[config.mk]
export PLATFORM = ihp-sg13g2
export DESIGN_NAME = vliw_bundle_loader_flat
export DESIGN_NICKNAME = d
export VERILOG_FILES = /design/src/rtl/vliw_bundle_loader_if.sv /design/src/rtl/vliw_bundle_loader.sv /design/src/flat_wrapper.sv
export SDC_FILE = /design/constraint.sdc
export NUM_CORES = 1
export LEC_CHECK = 0
export BUFFER_PORTS_ARGS = -buffer_cell sg13g2_buf_4
export CAP_MARGIN = 25
export CORE_MARGIN = 30
export CORE_UTILIZATION = 53
export DETAILED_ROUTE_END_ITERATION = 8
export HOLD_SLACK_MARGIN = 0.15
export PLACE_DENSITY = 0.88
export SLEW_MARGIN = 30
export SYNTH_ARGS = -nofsm -noshare
export SYNTH_HDL_FRONTEND = slang
export SYNTH_SLANG_ARGS = --single-unit
[constraint.sdc]
create_clock -name clk -period 1.71 [get_ports clk]
set_clock_uncertainty 0.1 [all_clocks]
set_input_delay 0.171 -clock clk [delete_from_list [all_inputs] [get_ports clk]]
set_output_delay 0.171 -clock clk [all_outputs]
set_load 0.02 [all_outputs]
[src/rtl/vliw_bundle_loader_if.sv]
// vliw_bundle_loader_if: host slot-word stream in, packed bundle write port out
interface vliw_bundle_loader_if #(
  parameter int NSLOTS = 8,
  parameter int SLOT_W = 32,
  parameter int ADDR_W = 8
);
  logic in_valid, in_ready, in_end_bundle, in_last;
  logic [SLOT_W-1:0] in_word;
  logic wr_en, wr_ready;
  logic [ADDR_W-1:0] wr_addr;
  logic [NSLOTS*SLOT_W-1:0] wr_data;
  modport master (
    input  in_valid, in_word, in_end_bundle, in_last, wr_ready,
    output in_ready, wr_en, wr_addr, wr_data
  );
  modport slave (
    output in_valid, in_word, in_end_bundle, in_last, wr_ready,
    input  in_ready, wr_en, wr_addr, wr_data
  );
endinterface

[src/rtl/vliw_bundle_loader.sv]
// vliw_bundle_loader: packs streamed slot words into NOP-padded VLIW bundles and writes them to instruction memory
module vliw_bundle_loader #(
  parameter int NSLOTS = 8,
  parameter int SLOT_W = 32,
  parameter int ADDR_W = 8,
  parameter int ADDR_STRIDE = 8
) (
  input  logic clk,
  input  logic rst_n,
  input  logic start,
  input  logic [ADDR_W-1:0] base_addr,
  vliw_bundle_loader_if.master bus,
  output logic busy,
  output logic done,
  output logic [ADDR_W-1:0] bundle_count,
  output logic err_overflow
);
  localparam int CW = $clog2(NSLOTS);
  typedef enum logic [1:0] {IDLE, FILL, WRITE, DONE} state_t;
  state_t state, nxt_state;
  logic [ADDR_W-1:0] addr;
  logic [CW-1:0] slot_cnt;
  logic last_flag;
  logic [SLOT_W-1:0] slots [NSLOTS];
  logic acc, close, wr_go, stop;
  logic [ADDR_W:0] nxt_addr;
  assign acc = bus.in_valid && bus.in_ready;
  assign close = slot_cnt == CW'(NSLOTS-1) || bus.in_end_bundle || bus.in_last;
  assign wr_go = bus.wr_en && bus.wr_ready;
  assign nxt_addr = {1'b0, addr} + (ADDR_W+1)'(ADDR_STRIDE);
  assign stop = last_flag || nxt_addr[ADDR_W];
  always_ff @(posedge clk)
    state <= !rst_n ? IDLE : nxt_state;
  always_comb begin
    nxt_state = state == IDLE  ? (start ? FILL : IDLE) :
                state == FILL  ? (acc && close ? WRITE : FILL) :
                state == WRITE ? (!bus.wr_ready ? WRITE : stop ? DONE : FILL) :
                                 IDLE;
    bus.in_ready = state == FILL;
    bus.wr_en = state == WRITE;
    busy = state != IDLE;
    done = state == DONE;
  end
  assign bus.wr_addr = addr;
  for (genvar i = 0; i < NSLOTS; i++) begin : g_pack
    assign bus.wr_data[(NSLOTS-1-i)*SLOT_W +: SLOT_W] = slots[i];
  end
  // reset and an accepted start share one clear path; only addr differs
  always_ff @(posedge clk)
    if (!rst_n || (state == IDLE && start)) begin
      addr <= rst_n ? base_addr : '0;
      slots <= '{default: '0};
      slot_cnt <= '0;
      last_flag <= 1'b0;
      bundle_count <= '0;
      err_overflow <= 1'b0;
    end else begin
      if (acc) begin
        slots[slot_cnt] <= bus.in_word;
        slot_cnt <= close ? slot_cnt : slot_cnt + CW'(1);
        last_flag <= close ? bus.in_last : last_flag;
      end
      if (wr_go) begin
        slots <= '{default: '0};
        slot_cnt <= '0;
        bundle_count <= bundle_count + ADDR_W'(1);
        err_overflow <= err_overflow || (!last_flag && nxt_addr[ADDR_W]);
        addr <= stop ? addr : nxt_addr[ADDR_W-1:0];
      end
    end
endmodule

[src/flat_wrapper.sv]
// flat-port wrapper written by rule: the top's interface ports become plain ports
module vliw_bundle_loader_flat 
#(
  parameter int NSLOTS = 8,
  parameter int SLOT_W = 32,
  parameter int ADDR_W = 8,
  parameter int ADDR_STRIDE = 8
)
  (clk, rst_n, start, base_addr, busy, done, bundle_count, err_overflow, bus_in_valid, bus_in_word, bus_in_end_bundle, bus_in_last, bus_wr_ready, bus_in_ready, bus_wr_en, bus_wr_addr, bus_wr_data);
  vliw_bundle_loader_if #(.NSLOTS(NSLOTS), .SLOT_W(SLOT_W), .ADDR_W(ADDR_W)) bus_i ();
  input  logic clk;
  input  logic rst_n;
  input  logic start;
  input  logic [ADDR_W-1:0] base_addr;
  output logic busy;
  output logic done;
  output logic [ADDR_W-1:0] bundle_count;
  output logic err_overflow;
  input wire logic [$bits(bus_i.in_valid)-1:0] bus_in_valid;
  input wire logic [$bits(bus_i.in_word)-1:0] bus_in_word;
  input wire logic [$bits(bus_i.in_end_bundle)-1:0] bus_in_end_bundle;
  input wire logic [$bits(bus_i.in_last)-1:0] bus_in_last;
  input wire logic [$bits(bus_i.wr_ready)-1:0] bus_wr_ready;
  output wire logic [$bits(bus_i.in_ready)-1:0] bus_in_ready;
  output wire logic [$bits(bus_i.wr_en)-1:0] bus_wr_en;
  output wire logic [$bits(bus_i.wr_addr)-1:0] bus_wr_addr;
  output wire logic [$bits(bus_i.wr_data)-1:0] bus_wr_data;
  assign bus_i.in_valid = bus_in_valid;
  assign bus_i.in_word = bus_in_word;
  assign bus_i.in_end_bundle = bus_in_end_bundle;
  assign bus_i.in_last = bus_in_last;
  assign bus_i.wr_ready = bus_wr_ready;
  assign bus_in_ready = bus_i.in_ready;
  assign bus_wr_en = bus_i.wr_en;
  assign bus_wr_addr = bus_i.wr_addr;
  assign bus_wr_data = bus_i.wr_data;
  vliw_bundle_loader #(.NSLOTS(NSLOTS), .SLOT_W(SLOT_W), .ADDR_W(ADDR_W), .ADDR_STRIDE(ADDR_STRIDE)) u_core (.clk(clk), .rst_n(rst_n), .start(start), .base_addr(base_addr), .bus(bus_i), .busy(busy), .done(done), .bundle_count(bundle_count), .err_overflow(err_overflow));
endmodule
## Word-level counts from Yosys, hierarchy flattened

Cells that the tools add are included.

- Bitwise logic cells: 2
- Reduce and logical (&&, ||, !) cells: 20
- Multiplexer cells: 14
- Eq/ne operators: 5
- Order comparisons: 2
- $add $sub $neg: 3

Operators by type and width:

| kind | number |
|---|---|
| $bwmux W256 | 1 |
| $demux W32 S3 | 1 |
| $mux W32 | 1 |
| $mux W8 | 4 |
| $mux W2 | 6 |
| $add A8 B4 Y9 const B | 1 |
| $add A8 B1 Y8 const B | 1 |
| $logic_and A1 B1 Y1 | 6 |
| $reduce_and A2 Y1 | 3 |
| $logic_or A1 B1 Y1 | 5 |
| $eq A2 B2 Y1 const B | 2 |
| $ge A4 B4 Y1 const B | 1 |
| $lt A4 B1 Y1 const B | 1 |
| $not A3 Y4 | 1 |
| $reduce_bool A2 Y1 | 2 |
| $add A3 B1 Y3 const B | 1 |
| $eq A3 B3 Y1 const B | 1 |
| $eq A2 B1 Y1 const B | 1 |
| $logic_not A1 Y1 | 2 |
| $logic_not A2 Y1 | 1 |
| $ne A2 B2 Y1 const B | 1 |
| $reduce_or A2 Y1 | 1 |
| $mux W1 | 1 |
| $not A1 Y1 | 1 |

- Register bits: 279
- Word-level logic and storage cells: 60
- Output and inout bits: 277
- Input bits: 47

## Longest topological paths before layout

Gate-level depths: netlist of the first run.

- Depth in word-level cells: 7
- Mapped depth: 8
- Mapped depth without buffers: 5

## Worst setup path after synthesis of the first run

No wires, ideal clock.

- Path kind: reg-to-reg
- Start point: reg u_core.state[1]
- End point: reg u_core.slots (netlist bit u_core.bus.wr_data[198])
- Arrival time: 1.063 ns
- Clock period less this slack: 1.287 ns
- Path buffers: 4
- Stages on the path, launching flop included: 9
- Required time: 1.486 ns
- Path slack: 0.423 ns
- Library setup time: 0.124 ns
- Path through: dfrbpq_1 buf_8 nand3b_1 buf_4 buf_8 nor4_2 buf_8 nand2_2 a21oi_2

- Longest elaborated chain between the ends: 4

Ends and longest elaborated chain:

| element | line | text |
|---|---|---|
| start: declaration | vliw_bundle_loader.sv:20 | `state_t state, nxt_state;` |
| start signal: assignment | vliw_bundle_loader.sv:33 | `state <= !rst_n ? IDLE : nxt_state;` |
| $logic_not A2 Y1 | vliw_bundle_loader.sv:50 | `if (!rst_n \|\| (state == IDLE && start)) begin` |
| $logic_and A1 B1 Y1 | vliw_bundle_loader.sv:50 |  |
| $logic_or A1 B1 Y1 | vliw_bundle_loader.sv:50 |  |
| $reduce_or A2 Y1 (no line) | n/a |  |
| end signal: indexed assignment | vliw_bundle_loader.sv:59 | `slots[slot_cnt] <= bus.in_word;` |
| end: declaration | vliw_bundle_loader.sv:24 | `logic [SLOT_W-1:0] slots [NSLOTS];` |

Parallel ways exist; a longest one is shown, timed or not.
A chain may end at the register's enable or synchronous reset.

## Final worst setup path of the first run

- Start point: reg u_core.state[1]
- End point: reg u_core.addr[5] (netlist: u_core.bus.wr_addr[5])

- Longest elaborated chain between the ends: 5

Ends and longest elaborated chain:

| element | line | text |
|---|---|---|
| $logic_not A2 Y1 | vliw_bundle_loader.sv:50 |  |
| $logic_and A1 B1 Y1 | vliw_bundle_loader.sv:50 |  |
| $logic_or A1 B1 Y1 | vliw_bundle_loader.sv:50 |  |
| $ne A2 B2 Y1 (no line) or $reduce_bool A2 Y1 (tied branches) | n/a |  |
| $reduce_and A2 Y1 (no line) | n/a |  |
| end signal: assignment | vliw_bundle_loader.sv:51 | `addr <= rst_n ? base_addr : '0;` |
| end signal: assignment | vliw_bundle_loader.sv:68 | `addr <= stop ? addr : nxt_addr[ADDR_W-1:0];` |
| end: declaration | vliw_bundle_loader.sv:21 | `logic [ADDR_W-1:0] addr;` |

Parallel ways exist; a longest one is shown, timed or not.

==> results of run 1 <==
==> cell usage after synthesis (all sizes together) <==
| library cell | number |
|---|---|
| nand2 | 520 |
| dfrbpq | 279 |
| a21oi | 263 |
| buf | 131 |
| nor2 | 18 |
| inv | 12 |
| nor3 | 11 |
| nand4 | 8 |
| xnor2 | 7 |
| a22oi | 6 |
| nor4 | 6 |
| and2 | 5 |
| nand2b | 5 |
| nand3 | 4 |
| o21ai | 4 |
| or2 | 4 |
| or3 | 4 |
| xor2 | 3 |
| a221oi | 2 |
| and3 | 2 |
| mux2 | 2 |
| nand3b | 2 |
| nor2b | 2 |
| a21o | 1 |
| and4 | 1 |
| tiehi | 1 |
==> cells by family (layout without fill, tap and decap cells) <==
| logic type | Yosys count | count (layout) | synth area share |
|---|---|---|---|
| and+or+nand+nor | 592 | 592 | 0.2066 |
| DFF | 279 | 279 | 0.6090 |
| AOI/OAI and AO/OA | 276 | 276 | 0.1200 |
| buffers and inverters | 143 | 596 | 0.05603 |
| xor gates and xnor gates | 10 | 10 | 0.006468 |
| muxes | 2 | 2 | 0.001617 |
| other | 1 | 279 | 0.0003234 |
==> power by group through the flow <==
stage	combinational, mW	sequential (mW)	clock (mW)
after detailed placement	0.534	8.99	0
after global placement	0.525	8.99	0
after CTS	0.625	8.92	5.73
after global routing	0.716	8.92	5.99
after floorplan	0.302	9.00	0
final	0.666	8.92	5.76
==> area by class of cell <==
type                       instances  area, sq um
fill                            1606         9723
multi-input combinational        880         7517
tie                              279         2025
timing repair buffer             534         6904
clock buffer                      49         2027
inverter                          12        65.32
clock inverter                     1        5.443
sequential                       279        13670
==> worst max-delay path by stage <==
stage                                    to  slack (ns)
finish                u_core.bus.wr_addr[5]        0.09
global route        u_core.bus.wr_data[118]      -0.007
CTS                 u_core.bus.wr_data[172]        0.01
detailed placement  u_core.bus.wr_data[172]        0.03
global placement     u_core.bus.wr_data[52]        0.16
floorplan           u_core.bus.wr_data[198]        0.42
==> through the flow <==
step	TNS (ns)	instance area, sq um	worst slack, ns
floorplan	0	24460	0.4233
global placement	0	29180	0.1629
detailed placement	0	29180	0.03258
CTS	0	32150	0.01290
global route	-0.01615	32210	-0.007320
finish	0	32210	0.08635
==> timing repair <==
item                       4_1_cts  5_1_grt
hold endpoints to repair       279        0
hold buffers                    57        0
resized for setup                0        7
setup buffers                    0        6
setup endpoints to repair        0       72
==> layer usage <==
layer   vias to the layer above  GRT usage  routed length, microns
Metal1                     5620          -                       -
Metal2                     5506     0.3030                   33550
Metal3                      499     0.1831                   28310
Metal4                        5    0.01066                    4110
Metal5                        -          0                      12
==> critical path: cells and delay by family, from the launching register on <==
family | cells | cell delay [ns]
buffers and inverters | 3 | 0.67
AND/OR/NAND/NOR | 2 | 0.29
AO/OA/AOI/OAI | 2 | 0.24
flip-flops | 1 | 0.18
==> state kept, by name (all words and copies together) (netlist names) <==
name / flops
u_core.bus.wr_data: 256
u_core.slot_cnt: 3
u_core.state: 2
u_core.bundle_count: 8
u_core.bus.wr_addr: 8
u_core.err_overflow: 1
u_core.last_flag: 1
==> results.txt, run 1 <==
- Result of the run: completed
- Worst voltage drop across the vdd grid: 12.75 mV
- Of the total power, the share spent switching nets is 0.1591.
- The worst register-to-register path begins at u_core.state[1].
- The share of the Yosys chip area taken by registers is 0.6090.
* Die W: 265.8 microns
- Power share of the combinational group: 0.043
- Synth Register Bits: 279
* CP max stage delay: 0.45 ns
- The count of nets left with antenna violations once routing finished came out at 0.
- The number of global-route vias before repair came to 11498.
- The wire-length estimate of the detail-placed layout is 48710 microns.
* Net switching power of the design: 2.442 mW
- Die area: 70640 sq um
- Sequential share of power: 0.581
- Clock tree from TritonCTS: built
- The startpoint identified for the worst hold timing path is bus_in_valid.
- The min-delay analysis places its worst path in the category in2reg.
- Entering global routing, the biggest net connects 9 pins.
- Of the total power, the clock network draws 0.375.
- Die Span Y: 265.8 microns
- Number of detailed-route iterations in the first pass: 5
- Worst-skew pair later-pin latency: 0.30 ns
* Worst Max-Slew Pin Slew: 0.4064 ns
- Number of port buffers: 323
- Top cells by area, synth: dfrbpq_1, nand2_1, a21oi_1
- In the routed layout, each cell is associated on average with a via count of 5.718.
- Post-synth top area share: 0.6090
- Worst-case hold path end point: u_core.bus.wr_data[2]
- For this run, the share of the core covered by cells in the final layout is 0.7681.
* Ports placed on the boundary: 324
- Dividing the detail-routed wire length by the instance count gives 32.44 microns.
- CP Capture Type: flop
- Routability-driven placement finished with a final weighted congestion of 0.5984.
* Leading cell types in the layout, fill and taps excluded: nand2_1, buf_4, dfrbpq_1, tiehi, a21oi_1
* Internal power: 12.91 mW
* Post-synthesis instance total: 1303
* Average cell area after synthesis: 17.22 sq um
- Worst setup SP type: flop
- Max-slew violation count: 0
- Traced cell by cell, the critical path runs through buf_2 > nor2_2 > inv_1 > nor3_2 > a22oi_1 > dlygate4sd3_1 > a221oi_1.
- The most critical setup path has its startpoint at u_core.state[1].
* Non-filler cells, final: 2034
- For the worst setup path, the data arrival time is 1.69 ns.
* Total Routing Usage GR: 0.1207
- Setup violations remaining at the end of the flow were counted as 0.
- For the worst setup path, the data required time is 1.77 ns.
- The repair_antennas step left the layout with diodes totalling 0.
- The first global-routing pass estimated 94100 microns of wire.
- The netlist uses 33 different library cells.
- Site row count: 54
* Initial Util: 0.5352
- Area of the placeable core: 41930 sq um
- Leaving out fill and tap cells, the most frequent cell in the layout is nand2_1.
- The routed design has 65990 microns of wire.
- Buffer depth of the longest clock path: 3
- The worst hold path was traced through 5 stages.
* H-tree levels: 3
- The final layout contains 2077 nets.
- The number of max-fanout violations in the final report was 0.
- The endpoint identified for the worst register-to-register timing path is u_core.bus.wr_addr[5].
- Across the run, the number of max-cap violations was 0.
* Power density of the placed cells: 476.5 nW/um^2
- The worst register-to-register path has a setup slack of 0.09 ns.
- After detailed routing, the number of remaining DRC violations is 0.
- From synthesis to final layout, the design area changed by 43.53%.
* Number of antenna violations at the first check in global routing: 0
- Final period util: 0.9495
- Ratio of cells with drive above 1 in the final layout: 0.2345
* Number of cells traversed by the worst register-to-register path: 7
- Post-route minimum period: 1.624 ns
- Along the worst path, the maximum fanout reaches 7.
* Mapped cell area: 22440 sq um
* Worst slew margin relative to its limit: 0.8379
- Clock edge transition at the registers on the reported setup and hold paths: 0.03 ns
* Number of placed cells counting well taps: 1921
- The critical path is of the reg2reg type.
- For this run, the number of Yosys warnings is 1.
- Clock tree synthesis found a total of 279 sinks.
- The detailed router finished its first iteration with 946 violations.
- Post-route worst hold slack: 0.1972 ns
* Final Hold Violating Endpoints: 0
- The final route contains 11630 vias.
- CTS placed an instance of buf_8 at the clock tree root.
- Summed over all cells, the static leakage comes to 891.3 nW.
- Max stage delay cell, worst path: dlygate4sd3_1
* Inserted Clock Buffers: 44
* Highest attainable clock frequency: 615.9 MHz
* TAP cells: 0
- After global routing the overflow that remains totals 0.
- Of all cell types, the one taking the most synthesized area is dfrbpq_1.
- The design draws 15.35 mW.
No activity file was read; power rests on OpenSTA's default activity.
==> inputs of run 2 (changes only) <==
Settings changed: SETUP_SLACK_MARGIN set to 0.1.
==> results.txt, run 2 (synthesis gave the netlist of run 1 again) <==
* Result of the run: completed (unchanged)
* Ports placed on the boundary: 324 (unchanged)
- Inserted Clock Buffers: 44 (unchanged)
- Number of vias per cell after detailed routing: 5.715 (was 5.718)
- The count of nets left with antenna violations after detail routing is 0 (unchanged).
* Reported max-cap violation count: 0 (unchanged)
- The number of global-route vias before repair was 11496 (was 11498).
* GRT overflow: 0 (unchanged)
- The antenna diode instance count is 0 (unchanged).
- The launching point of the worst reg2reg path is u_core.slot_cnt[1] (was u_core.state[1]).
- The number of antenna violations at the first check in global routing was 0 (unchanged).
* Leading cell types in the layout, fill and taps excluded: nand2_1, buf_4, tiehi (was nand2_1, buf_4, dfrbpq_1, tiehi, a21oi_1)
- Clock tree from TritonCTS: built (unchanged)
- The site row count was 54 (unchanged).
- CP Capture Type: flop (unchanged)
- The relative slew slack is 0.8631 (was 0.8379).
- The worst ir drop on vdd is 12.72 mV (was 12.75 mV).
- Post-route DRC: 0 (unchanged)
* Final Hold Violating Endpoints: 0 (unchanged)
- The y dimension of the die came to 265.8 microns (unchanged).
- The data arrival time of the critical path was 1.58 ns (was 1.69 ns).
- Ratio of cells with drive above 1 in the final layout: 0.2363 (was 0.2345)
- Req. time, crit path: 1.78 ns (was 1.77 ns)
* Wire length of the first global-routing pass: 93840 microns (was 94100 microns)
* Number of sinks handled by clock tree synthesis: 279 (unchanged)
* Total wire length: 65830 microns (was 65990 microns)
- Clock root cell: buf_8 (unchanged)
* Gpl congestion: 0.5984 (unchanged)
- Unrepaired setup endpoints after global routing: false
- The most frequent standard cell in the layout excluding fill and tap cells is nand2_1 (unchanged).
- The initial core utilization came to 0.5352 (unchanged).
* Reg-to-Reg End: u_core.bus.wr_data[33] (was u_core.bus.wr_addr[5])
- The horizontal extent of the die was 265.8 microns (unchanged).
- The signed area change from the synthesized netlist to the final layout came to 43.46% (was 43.53%).
- The flip-flop count of the largest register after layout is 256 (unchanged).
- The upper clock frequency limit was 661.2 MHz (was 615.9 MHz).
- The total core area came to 41930 sq um (unchanged).
- Final period util: 0.8844 (was 0.9495)
* Number of cells traversed by the worst register-to-register path: 8 (was 7)
- Final setup TNS: 0 ns (unchanged)
- The critical path endpoint is u_core.bus.wr_data[33] (was u_core.bus.wr_addr[5]).
* Buffer depth of the longest clock path: 3 (unchanged)
* Top fanout value on the critical path: 8 (was 7)
* HPWL after detailed placement: 48710 microns (unchanged)
* Path class of the lowest-slack min-delay path: in2reg (unchanged)
- Drt wl/cell: 32.41 microns (was 32.44 microns)
* Worst setup SP type: flop (unchanged)
- Worst-skew pair later-pin latency: 0.31 ns (was 0.30 ns)
- Initial DRC count: 838 (was 946)
- Post-route minimum period: 1.512 ns (was 1.624 ns)
- The flop-to-flop setup slack came to 0.20 ns (was 0.09 ns).
- Max-slew violation count: 0 (unchanged)
* Overall via count from detail_route: 11607 (was 11630)
- The post-route standard cell area excluding fillers is 32190 sq um (was 32210 sq um).
- H-tree levels: 3 (unchanged)
- Static Leak: 893.3 nW (was 891.3 nW)
* Number of detailed-route iterations in the first pass: 5 (unchanged)
- The placed cell area came to 29180 sq um (unchanged).
- The number of max-fanout violations in the final report is 0 (unchanged).
- Die area: 70640 sq um (unchanged)
- Clock edge transition at the registers on the reported setup and hold paths: 0.03 ns (about the same)
- Setup-violating endpoint count in the final report: 0 (unchanged)
- Worst Max-Slew Pin Slew: 0.3433 ns (was 0.4064 ns)
- Pin count of the biggest net entering global routing: 9 (unchanged)
- Total Routing Usage GR: 0.1203 (was 0.1207)
* Final net count: 2074 (was 2077)
- The power per cell area is 476.5 nW/um^2 (about the same).
* Number of port buffers: 323 (unchanged)
* Category of the most critical setup path: reg2reg (unchanged)
* TAP cells: 0 (unchanged)
* CP Launch Point: u_core.slot_cnt[1] (was u_core.state[1])
==> run 2: worst min-delay path by stage <==
stage	startpoint	endpoint	slack, ns	depth (start not counted)
after floorplan	base_addr[7]	u_core.bus.wr_addr[7]	0.17	2
after global placement	u_core.err_overflow	u_core.err_overflow	0.17	2
after detailed placement	u_core.bus.wr_data[2]	u_core.bus.wr_data[2]	0.19	2
after CTS	bus_in_valid	u_core.bus.wr_data[2]	0.16	5
after global routing	bus_in_valid	u_core.bus.wr_data[4]	0.20	5
final	bus_in_valid	u_core.bus.wr_data[2]	0.20	5
==> run 2: stage by stage <==
step / setup WS (ns) / util / instances / power, mW / hold slack (ns)
6_report: 0.1976 / 0.7677 / 2031 / 15.34 / 0.1976
5_1_grt: 0.09655 / 0.7677 / 2031 / 15.62 / 0.1992
4_1_cts: 0.1186 / 0.7657 / 2026 / 15.27 / 0.1606
3_5_place_dp: 0.03258 / 0.6960 / 1921 / 9.525 / 0.1922
3_3_place_gp: 0.1629 / 0.6958 / 1920 / 9.515 / 0.1740
2_1_floorplan: 0.4233 / - / 1581 / 9.306 / 0.1666
==> run 2: what timing repair did <==
action | in CTS | in global routing
setup buffers | 1 | 5
endpoints found under the setup margin | 10 | 147
hold buffers | 54 | 0
pin swaps | 1 | 4
hold endpoints to repair | 279 | 0
gates resized for setup | 2 | 9
==> run 2: routing by layer <==
layer	routed length [microns]	vias to the layer above	part of all wire	global-route usage
Metal1	-	5605	-	-
Metal4	4125	8	0.063	0.01054
Metal5	30	-	0.00046	0
Metal3	28370	480	0.43	0.1827
Metal2	33300	5514	0.51	0.3017
==> run 2: critical path, stage by stage (launching register included) <==
cell and delay (ns):
dfrbpq_1 0.25, buf_1 0.17, and2_1 0.15, nand4_1 0.13, buf_2 0.12, buf_2 0.12, buf_1 0.16, nand2_1 0.08
a21oi_1 0.10
==> run 2: power by group <==
part / switching [mW] / internal [mW] / total [mW]
clock: 1.98 / 3.77 / 5.76
combinational: 0.423 / 0.236 / 0.659
sequential: 0.0273 / 8.89 / 8.92
total: 2.43 / 12.9 / 15.3
==> run 2: final cells by class <==
class / instances / area (sq um)
Sequential cell: 279 / 13670
Fill cell: 1603 / 9740
Multi-Input combinational cell: 880 / 7517
Timing Repair Buffer: 531 / 6886
Clock buffer: 49 / 2027
Tie cell: 279 / 2025
Inverter: 12 / 65.32
Clock inverter: 1 / 5.443
==> inputs of run 3 (changes only) <==
Settings changed: CORE_ASPECT_RATIO set to 2.
==> results.txt, run 3 (synthesis gave the netlist of run 1 again) <==
* Area growth from synthesis to final layout: 44.53% (was 43.46%)
- The classification of the worst-slack hold path was reg2reg (was in2reg).
- The overall overflow remaining after global route came to 0 (unchanged).
- Number of vias per cell after detailed routing: 6.051 (was 5.715)
- Startpoint of the lowest-slack hold path: u_core.err_overflow (was bus_in_valid)
- Initial DRC count: 981 (was 838)
- Total wire length: 71490 microns (was 65830 microns)
- The relative slew slack is 0.8761 (was 0.8631).
- # diodes: 0 (unchanged)
* Total Power Consumption: 15.84 mW (was 15.34 mW)
* H-tree levels: 3 (unchanged)
- The total CTS buffers is 44 (unchanged).
- The clock-pin transition on the worst setup and hold timing paths came to 0.02 ns (was 0.03 ns).
- Number of sinks handled by clock tree synthesis: 279 (unchanged)
- The critical path required time was 1.76 ns (was 1.78 ns).
- The transition time of the tightest slew-check pin is 0.3106 ns (was 0.3433 ns).
- Clock root cell: buf_16 (was buf_8)
- Drt wl/cell: 35.22 microns (was 32.41 microns)
- The flip-flop count of the largest register after layout is 256 (unchanged).
- Worst setup SP type: input pin (was flop)
- CP Data Arrival Time: 1.64 ns (was 1.58 ns)
- Total Routing Usage GR: 0.1292 (was 0.1203)
- The most frequent standard cell in the layout excluding fill and tap cells was nand2_1 (unchanged).
- Cells on Worst Hold Path: 2 (was 5)
- Worst R2R Setup Slack: 0.15 ns (was 0.20 ns)
- The placed cell area came to 29230 sq um (was 29180 sq um).
- The count of nets left with antenna violations after detail routing was 0 (unchanged).
* Initial Util: 0.5389 (was 0.5352)
- The site row count is 76 (was 54).
- Top fanout value on the critical path: 6 (was 8)
* Pins over their fanout limit: 0 (unchanged)
- The end point of the worst hold path is u_core.err_overflow (was u_core.bus.wr_data[2]).
- The worst reg2reg path endpoint was u_core.bus.wr_addr[7] (was u_core.bus.wr_data[33]).
* Static Leak: 877.0 nW (was 893.3 nW)
- The post-DP HPWL was 49870 microns (was 48710 microns).
* Cells along the critical path: dlygate4sd3_1 > buf_4 > inv_1 > a21oi_1 > a22oi_1 > dlygate4sd3_1 > inv_1 (was buf_1 > and2_1 > nand4_1 > buf_2 > buf_2 > buf_1 > nand2_1 > a21oi_1)
- Result of the run: completed (unchanged).
- The maximum buffer depth of the clock tree came to 3 (unchanged).
- CP max stage delay: 0.42 ns (was 0.25 ns)
- The well tap count is 0 (unchanged).
- The DRC violations left is 0 (unchanged).
- The number of antenna violations at the first check in global routing was 0 (unchanged).
- Die W: 205.5 microns (was 265.8 microns)
* Number of cells traversed by the worst register-to-register path: 7 (was 8)
- Post-route minimum period: 1.592 ns (was 1.512 ns)
- Unrepaired setup endpoints after global routing: false (unchanged)
- The critical path endpoint category was a flop (unchanged).
- Number of detailed-route iterations in the first pass: 7 (was 5)
- The total vias in the final route came to 12283 (was 11607).
- Max stage delay cell, worst path: dlygate4sd3_1 (was dfrbpq_1)
* Crit Reg-Reg Startpoint: u_core.state[0] (was u_core.slot_cnt[1])
- The pin count of the biggest net entering global routing is 9 (unchanged).
* Final net count: 2073 (was 2074)
* Clock tree from TritonCTS: built (unchanged)
* Setup-violating endpoint count in the final report: 0 (unchanged)
* Die area: 72130 sq um (was 70640 sq um)
- Leading cell types in the layout, fill and taps excluded: nand2_1, buf_4, tiehi (unchanged)
- Power density of the placed cells: 488.5 nW/um^2 (was 476.5 nW/um^2)
- Number of port buffers: 323 (unchanged)
- The final clock period utilization by the worst path is 0.9311 (was 0.8844).
- The number of global-route vias before repair came to 11946 (was 11496).
- Category of the most critical setup path: in2reg (was reg2reg)
- The upper clock frequency limit is 628.1 MHz (was 661.2 MHz).
- Final Hold Violating Endpoints: 0 (unchanged)
- Worst-skew pair later-pin latency: 0.26 ns (was 0.31 ns)
- The post-route standard cell area excluding fillers was 32440 sq um (was 32190 sq um).
- Area of the placeable core: 41640 sq um (was 41930 sq um)
- The final weighted congestion in routability-driven placement was 0.5934 (was 0.5984).
- The setup total negative slack is 0 ns (unchanged).
* Reported max-cap violation count: 0 (unchanged)
- The wire length of the first global-routing pass is 101900 microns (was 93840 microns).
- Ports placed on the boundary: 324 (unchanged)
- The y dimension of the die is 351.0 microns (was 265.8 microns).
- The worst ir drop on vdd is 9.338 mV (was 12.72 mV).
- Ratio of cells with drive above 1 in the final layout: 0.2409 (was 0.2363)
- The max-slew violation count came to 0 (unchanged).
run 3: power by group:
group	switching, mW	total (mW)	internal (mW)
clock network	2.08	6.24	4.17
logic	0.435	0.674	0.239
registers	0.0275	8.93	8.90
run 3: what timing repair did:
item / CTS / global route
setup buffers: 2 / 8
resized for setup: 0 / 19
pin swaps: 1 / 5
endpoints found under the setup margin: 13 / 158
hold endpoints to repair: 273 / 0
hold buffers: 52 / 0
run 3: layer usage:
layer	routed length, microns	up-vias	GRT usage
Metal1	-	5613	-
Metal2	36950	6032	0.3389
Metal3	30020	631	0.1862
Metal4	4471	7	0.008314
Metal5	47	-	0
run 3: layout make-up:
type | instances | area (sq um)
flip-flops and latches | 279 | 13670
fillers | 1499 | 9208
multi-input cells | 880 | 7517
repair buffers | 530 | 6929
clock buffers | 49 | 2223
tie cells | 279 | 2025
inverters | 12 | 65.32
clock inverters | 1 | 5.443
run 3: worst max path at each step:
stage	depth (start not counted)	endpoint	slack [ns]	start
after floorplan	8	u_core.bus.wr_data[198]	0.42	u_core.state[1]
after CTS	7	u_core.bus.wr_data[77]	0.12	u_core.state[0]
final	7	u_core.bus.wr_addr[1]	0.12	rst_n
after global placement	8	u_core.bus.wr_data[48]	0.19	bus_in_valid
after global routing	6	u_core.bus.wr_data[114]	0.04	u_core.slot_cnt[0]
after detailed placement	7	u_core.bus.wr_data[101]	0.1	u_core.state[0]
run 3: critical path, delay by kind of cell:
family	cells	cell delay, ns
AO/OA/AOI/OAI	2	0.45
buffers and inverters	5	1.03
run 3: stage by stage:
step | utilization | instances | setup slack [ns] | hold WS (ns)
after detailed placement | 0.7019 | 1918 | 0.09943 | 0.1855
after CTS | 0.7761 | 2022 | 0.1168 | 0.1912
after floorplan | - | 1581 | 0.4233 | 0.1666
final | 0.7789 | 2030 | 0.1178 | 0.1942
after global routing | 0.7789 | 2030 | 0.04419 | 0.2106
after global placement | 0.7019 | 1918 | 0.1943 | 0.1747
